### src/rtl/tff_updown_counter_if.sv
// Control/status bundle for tff_updown_counter: count controls in, counter state and flags out.
interface tff_updown_counter_if #(
  parameter int unsigned WIDTH = 4
);
  logic             en;
  logic             up;
  logic             load;
  logic [WIDTH-1:0] din;
  logic [WIDTH-1:0] q;
  logic [WIDTH-1:0] qbar;
  logic             tc;
  logic             wrap;

  modport master (
    output en, up, load, din,
    input  q, qbar, tc, wrap
  );

  modport slave (
    input  en, up, load, din,
    output q, qbar, tc, wrap
  );
endinterface

### src/rtl/tff_updown_counter.sv
// Up/down modulo counter built from per-bit toggle flip-flops with load, tc and wrap pulse.
// Define TFF_UPDOWN_SATURATE_EN to saturate at the limits instead of wrapping.
module tff_updown_counter #(
  parameter int unsigned WIDTH   = 4,
  parameter int unsigned MODULUS = 16
) (
  input logic                clk,
  input logic                reset,
  tff_updown_counter_if.slave bus
);

  localparam logic [WIDTH-1:0] MaxVal = WIDTH'(MODULUS - 1);

  if (WIDTH < 1 || WIDTH > 16) begin : g_bad_width
    $error("tff_updown_counter: WIDTH must be in 1..16");
  end
  if (MODULUS < 2 || MODULUS > (1 << WIDTH)) begin : g_bad_modulus
    $error("tff_updown_counter: MODULUS must be in 2..2**WIDTH");
  end

  logic [WIDTH-1:0] q_q, q_d;
  logic [WIDTH-1:0] t, t_up, t_dn;
  logic [WIDTH-1:0] target, load_val;
  logic             wrap_q, wrap_d;
  logic             limit;

  // Toggle enables: bit i toggles when all lower bits are 1 (up) or all 0 (down).
  always_comb begin
    logic acc_up, acc_dn;
    acc_up = 1'b1;
    acc_dn = 1'b1;
    t_up   = '0;
    t_dn   = '0;
    for (int i = 0; i < WIDTH; i++) begin
      t_up[i] = acc_up;
      t_dn[i] = acc_dn;
      acc_up  = acc_up & q_q[i];
      acc_dn  = acc_dn & ~q_q[i];
    end
  end

  always_comb begin
    limit    = bus.up ? (q_q == MaxVal) : (q_q == '0);
    target   = bus.up ? '0 : MaxVal;
    load_val = (bus.din > MaxVal) ? MaxVal : bus.din;
    t        = '0;
    wrap_d   = 1'b0;
    if (bus.load) begin
      t = q_q ^ load_val;
    end else if (bus.en) begin
      if (limit) begin
`ifdef TFF_UPDOWN_SATURATE_EN
        t = '0;
`else
        // Wrap still goes through the toggle bank: toggle exactly the differing bits.
        t      = q_q ^ target;
        wrap_d = 1'b1;
`endif
      end else begin
        t = bus.up ? t_up : t_dn;
      end
    end
    q_d = q_q ^ t;
  end

  always_ff @(posedge clk) begin
    if (reset) begin
      q_q    <= '0;
      wrap_q <= 1'b0;
    end else begin
      q_q    <= q_d;
      wrap_q <= wrap_d;
    end
  end

  assign bus.q    = q_q;
  assign bus.qbar = ~q_q;
  assign bus.tc   = limit;
  assign bus.wrap = wrap_q;

endmodule

### src/flat_wrapper.sv
// flat-port wrapper written by rule: the top's interface ports become plain ports
module tff_updown_counter_flat 
#(
  parameter int unsigned WIDTH   = 4,
  parameter int unsigned MODULUS = 16
)
  (clk, reset, bus_en, bus_up, bus_load, bus_din, bus_q, bus_qbar, bus_tc, bus_wrap);
  tff_updown_counter_if #(.WIDTH(WIDTH)) bus_i ();
  input logic clk;
  input logic reset;
  input wire logic [$bits(bus_i.en)-1:0] bus_en;
  input wire logic [$bits(bus_i.up)-1:0] bus_up;
  input wire logic [$bits(bus_i.load)-1:0] bus_load;
  input wire logic [$bits(bus_i.din)-1:0] bus_din;
  output wire logic [$bits(bus_i.q)-1:0] bus_q;
  output wire logic [$bits(bus_i.qbar)-1:0] bus_qbar;
  output wire logic [$bits(bus_i.tc)-1:0] bus_tc;
  output wire logic [$bits(bus_i.wrap)-1:0] bus_wrap;
  assign bus_i.en = bus_en;
  assign bus_i.up = bus_up;
  assign bus_i.load = bus_load;
  assign bus_i.din = bus_din;
  assign bus_q = bus_i.q;
  assign bus_qbar = bus_i.qbar;
  assign bus_tc = bus_i.tc;
  assign bus_wrap = bus_i.wrap;
  tff_updown_counter #(.WIDTH(WIDTH), .MODULUS(MODULUS)) u_core (.clk(clk), .reset(reset), .bus(bus_i));
endmodule
### config.mk
export PLATFORM = ihp-sg13g2
export DESIGN_NAME = tff_updown_counter_flat
export DESIGN_NICKNAME = d
export VERILOG_FILES = /design/src/rtl/tff_updown_counter_if.sv /design/src/rtl/tff_updown_counter.sv /design/src/flat_wrapper.sv
export SDC_FILE = /design/constraint.sdc
export NUM_CORES = 1
export LEC_CHECK = 0
export ABC_AREA = 0
export BUFFER_PORTS_ARGS = -buffer_cell sg13g2_buf_2
export CAP_MARGIN = 0
export CORE_AREA = 20 20 83 86
export DETAILED_ROUTE_END_ITERATION = 16
export DIE_AREA = 0 0 103 106
export PLACE_DENSITY_LB_ADDON = 0.12
export SLEW_MARGIN = 30
export SYNTH_ARGS = -nofsm -noshare
export SYNTH_HDL_FRONTEND = slang
export SYNTH_SLANG_ARGS = --single-unit
### constraint.sdc
create_clock -name clk -period 2.4 [get_ports clk]
set_clock_uncertainty 0.15 [all_clocks]
set_input_delay 0.24 -clock clk [delete_from_list [all_inputs] [get_ports clk]]
set_output_delay 0.24 -clock clk [all_outputs]
set_load 0.05 [all_outputs]
==> flow_summary.ini, run 1 <==
[run_status]
status = finished clean

[timing]
setup_viol = 0
finalCritPeriodShare = 0.539
holdWs_ns = 0.0735
final_hold_viol_count = 0
slew-limit-headroom = 0.930
max_slew.worst_pin.slew_ns = 0.176
maxSlewViolCount = 0
timing.final.crit_period_ns = 1.29
rsz0062_at_grt = no
final.setup.tns_ns = 0
max_freq_ghz = 0.773
drv_fanout = 0

[synthesis]
synth_compound_area_frac = 0.162
synth-seq-cells = 5
syn_avg_cell_area_sq_um = 15.6
synth.area.mux_share = 0.0356
synth_xor_area_frac = 0.104
ys_seq_area_frac = 0.437
yosysUniqueCellTypes = 13
synth_area_leader_cell = dfrbpq_1
netlist_instances = 36
ys.warnings.count = 1
synthSimpleGateAreaFrac = 0.191
syn_area_sq_um = 561
synth_ff_type = dfrbpq_1
yosys.area.top_type_share = 0.437
synth_comb_area_leader = simple AND/OR/NAND/NOR gates
yosys-top-cells-area = dfrbpq_1 44%, a21oi_1 8.1%, o21ai_1 8.1%

[global_routing]
antenna_found_initial = 0
grt_max_degree = 9
grt_pass1_vias = 336
grtUsageTotal = 0.0200
grt_pass1_wl_mm = 2.15
gr-total-overflow = 0

[die]
fp.coreArea_sq_um = 3770
start_util = 0.149
tap_cells = 0
die_h_um = 106
boundaryPins = 19
die_x_um = 103
dieArea_sq_um = 10900
rows = 16

[setup_path]
r2r_slack_ns = 1.36
worstPathMaxFanout = 8
rr_worst_depth = 3
crit_arrival_ns = 0.90
worstSetupStartpointType = flop
worstReg2RegStart = u_core.bus.q[0]$_SDFF_PP0_
cp-end-kind = output port
rr_endpoint = u_core.bus.wrap$_SDFF_PP0_
path_class = reg2out
cp.required_ns = 2.01

[hold_path]
min_path_cells = 2
min_from = reset
hp-class = in2reg
min_to = u_core.bus.q[1]$_SDFF_PP0_

[power]
finalPower_uw = 223
p_sw_uw = 60.0
peakVddDrop_mv = 1.15
pwr-share-comb = 0.237
clock_power_share = 0.211
p_leak_uw = 0.186
sw_frac_of_total = 0.269
seq_power_share = 0.552
internal-power_uw = 163
p_per_area_nw_per_um2 = 284

[cts]
clockBufferDepth = 2
hold_buffers = 0
path_clk_slew_ns = 0.04
cts-resized-gates = 0
cts_tree = done
cts_made_buffers = 3
h-tree-depth = 1
cts-root-buf = buf_2
insertion_delay_ns = 0.14
postCtsSetupRepairBufs = 0
clock-sinks = 5

[cells_and_area]
layout-drive-gt1-share = 0.371
nets = 72
syn_to_final_growth_pct = 40.1
antenna_cells = 0

[job]
drv_cap = 0

[placement]
gp_congestion = 0.498
hpwl_mm = 1.19
numPortBuffers = 18

[detailed_routing]
drc = 0
wl_mm = 1.42
first_pass_iters = 2
drt-vias-per-instance = 4.66
num_vias = 289
wire_per_inst_um = 22.9
drtIter0Drc = 13
ant_nets = 0
[critical path: stages (launching register included)]
cell and delay, ns:
dfrbpq_1 0.28, and4_1 0.21, mux2_2 0.12, buf_2 0.15
[metal layers]
layer	up-vias	track usage	routed length [um]
Metal5	-	0	0
Metal4	0	0	0
Metal3	0	0.0382	729
Metal2	117	0.0423	688
Metal1	172	-	-
[synthesized netlist by cell type (2+ instances only)]
| cell | instances |
|---|---|
| a21oi_1 | 5 |
| nand2_1 | 3 |
| o21ai_1 | 5 |
| and3_1 | 2 |
| and4_1 | 2 |
| inv_1 | 6 |
| xnor2_1 | 3 |
| dfrbpq_1 | 5 |
[power by group through the flow]
| stage | sequential, uW | combinational [uW] | clock, uW |
|---|---|---|---|
| after floorplan | 132 | 26.8 | 0 |
| after global placement | 124 | 54.1 | 0 |
| after detailed placement | 124 | 53.6 | 0 |
| after CTS | 123 | 53.8 | 50.1 |
| after global routing | 124 | 57.0 | 53.7 |
| final | 123 | 52.9 | 46.9 |
[logic make-up (layout without fill, tap and decap cells)]
| family | after synthesis | in the layout |
|---|---|---|
| AO/OA/AOI/OAI | 10 | 10 |
| XOR/XNOR | 4 | 4 |
| buffers and inverters | 6 | 28 |
| flip-flops | 5 | 5 |
| multiplexers | 1 | 1 |
| other | 1 | 5 |
| AND/OR/NAND/NOR | 9 | 9 |
[worst max path at each step]
| stage | startpoint | endpoint | slack (ns) |
|---|---|---|---|
| 5_1_grt | u_core.bus.q[0]$_SDFF_PP0_ | bus_tc | 1.04 |
| 6_report | u_core.bus.q[0]$_SDFF_PP0_ | bus_tc | 1.11 |
| 2_1_floorplan | u_core.bus.q[3]$_SDFF_PP0_ | u_core.bus.wrap$_SDFF_PP0_ | 1.11 |
| 4_1_cts | u_core.bus.q[0]$_SDFF_PP0_ | bus_tc | 1.08 |
| 3_3_place_gp | bus_up | bus_tc | 1.23 |
| 3_5_place_dp | bus_up | bus_tc | 1.23 |
[layout by cell type (no fill, tap or decap)]
cell and count:
inv_1 7, nand2_1 3, dfrbpq_1 5, xor2_1 1, mux2_2 1, a21oi_1 5, nor3_1 1, tiehi 5
xnor2_1 3, buf_2 21, and4_1 2, nor4_2 1, and3_1 2, o21ai_1 5
[cell type report]
type | count | area, sq um
tie | 5 | 36.3
clock buffer | 3 | 27.2
clock inverter | 1 | 5.44
multi-input combinational | 24 | 276
sequential | 5 | 245
fill | 285 | 2990
timing repair buffer | 18 | 163
inverter | 6 | 32.7
[registers in the layout (all words and copies together) (netlist names)]
name	count
u_core.bus.wrap	1
u_core.bus.q	4
[through the flow]
step	util	instance area (sq um)	setup WS [ns]	std cells
after CTS	0.208	786	1.08	62
after detailed placement	0.200	753	1.23	58
final	0.208	786	1.11	62
after floorplan	-	590	1.11	40
after global routing	0.208	786	1.04	62
after global placement	0.200	753	1.23	58
No activity file was read; power rests on OpenSTA's default activity.
==> run 2: changes to the inputs <==
==> constraint.sdc (replaced) <==
create_clock -name clk -period 1.3 [get_ports clk]
set_clock_uncertainty 0.15 [all_clocks]
set_input_delay 0.13 -clock clk [delete_from_list [all_inputs] [get_ports clk]]
set_output_delay 0.13 -clock clk [all_outputs]
set_load 0.05 [all_outputs]
==> run 2 against run 1 <==
  * Sequential share of layout area fell by 1.2 points
  * First-iteration DRC count down 15%
  * Sequential power grew 85%
==> flow_summary.ini, run 2 (synthesis results as in run 1) <==
[run_status]
status = finished clean

[cts]
h-tree-depth = 1
postCtsSetupRepairBufs = 0
clockBufferDepth = 2
cts_made_buffers = 3
cts_tree = done
clock-sinks = 5
insertion_delay_ns = 0.15
cts-root-buf = buf_2
path_clk_slew_ns = 0.04

[setup_path]
cp.required_ns = 1.02
worstPathMaxFanout = 8
path_class = reg2out
crit_arrival_ns = 0.90
worstSetupStartpointType = flop
cp-end-kind = output port

[cells_and_area]
nets = 74
utilization = 0.217
multi_input_area_sq_um = 276
register_area_sq_um = 245
antenna_cells = 0
syn_to_final_growth_pct = 46.0
nFillCells = 293
final_common_cell = buf_2
layout-drive-gt1-share = 0.359
largest_reg_flops = 4
final_cell_mix = 21 x buf_2, 7 x inv_1

[job]
drv_cap = 0

[detailed_routing]
wl_metal4_um = 0
drc = 0
wl_metal2_um = 694
wl_mm = 1.44
maxUsedRoutingLayer = Metal3
ant_nets = 0
drtIter0Drc = 11
wl_metal3_um = 744
wire_per_inst_um = 22.5
drt-vias-per-instance = 4.80
first_pass_iters = 2
num_vias = 307

[global_routing]
gr-total-overflow = 0
antenna_found_initial = 0
grt_pass1_vias = 350
grt_pass1_wl_mm = 2.22
grt_max_degree = 9
grtUsageTotal = 0.0205

[power]
pwr-share-comb = 0.244
sw_frac_of_total = 0.270
clock_power_share = 0.210
internal-power_uw = 303
p_sw_uw = 112
p_per_area_nw_per_um2 = 508
peakVddDrop_mv = 1.98
p_leak_uw = 0.182
seq_power_share = 0.546
finalPower_uw = 416

[placement]
numPortBuffers = 18
hpwl_mm = 1.21
pre_cts_slack_ns = 0.279
gp_congestion = 0.508

[die]
start_util = 0.149
dieArea_sq_um = 10900
die_x_um = 103
tap_cells = 0
rows = 16
die_h_um = 106
boundaryPins = 19
fp.coreArea_sq_um = 3770

[timing]
maxSlewViolCount = 0
setup_slack_ns = 0.117
timing.final.crit_period_ns = 1.18
final_hold_viol_count = 0
final.setup.tns_ns = 0
drv_fanout = 0
max_freq_ghz = 0.845
setup_viol = 0
max_slew.worst_pin.slew_ns = 0.164
slew-limit-headroom = 0.934
finalCritPeriodShare = 0.910
rsz0062_at_grt = no

[hold_path]
hp-class = in2reg
run 2: changes by cell type in the layout (fill, tap and decap cells not counted):
cell,before,now
dlygate4sd3_1,0,2
run 2: cell type report:
class                   count  area share
clock inverters             1     0.00665
tie cells                   5      0.0443
flip-flops and latches      5       0.299
inverters                   6      0.0399
repair buffers             20       0.239
multi-input cells          24       0.337
clock buffers               3      0.0333
run 2: worst max-delay path, cell delays in order (launching register included):
cell      delay, ns
dfrbpq_1       0.28
and4_1         0.21
mux2_2         0.12
buf_2          0.15
run 2: final timing paths:
path / start / endpoint / slack [ns] / depth (start not counted)
setup / recovery: u_core.bus.q[0]$_SDFF_PP0_ / bus_tc / 0.12 / 3
hold / removal: bus_din[0] / u_core.bus.q[0]$_SDFF_PP0_ / 0.01 / 3
setup reg to reg: u_core.bus.q[0]$_SDFF_PP0_ / u_core.bus.wrap$_SDFF_PP0_ / 0.26 / 3
hold reg to reg: u_core.bus.q[3]$_SDFF_PP0_ / u_core.bus.q[3]$_SDFF_PP0_ / 0.28 / 3
run 2: through the flow:
step | cells | hold WS (ns) | instance area (sq um)
after detailed placement | 58 | 0.114 | 753
after CTS | 63 | 0.00277 | 802
after global routing | 64 | 0.0102 | 818
after floorplan | 40 | 0.0327 | 590
after global placement | 58 | 0.117 | 753
final | 64 | 0.0124 | 818
run 2: power groups by stage:
stage | logic [uW] | registers (uW) | clock network [uW]
final | 101 | 227 | 87.5
after global routing | 111 | 228 | 97.9
after CTS | 101 | 228 | 90.4
after detailed placement | 99.4 | 230 | 0
after global placement | 101 | 230 | 0
after floorplan | 49.5 | 244 | 0
run 2: timing repair:
item,CTS,global route
gates resized for setup,0,0
hold endpoints to repair,2,1
hold buffers,1,1
run 2: per-layer routing:
metal	vias up	GRT usage
Metal1	176	-
Metal2	131	0.0437
Metal3	0	0.0388
Metal4	0	0
Metal5	-	0
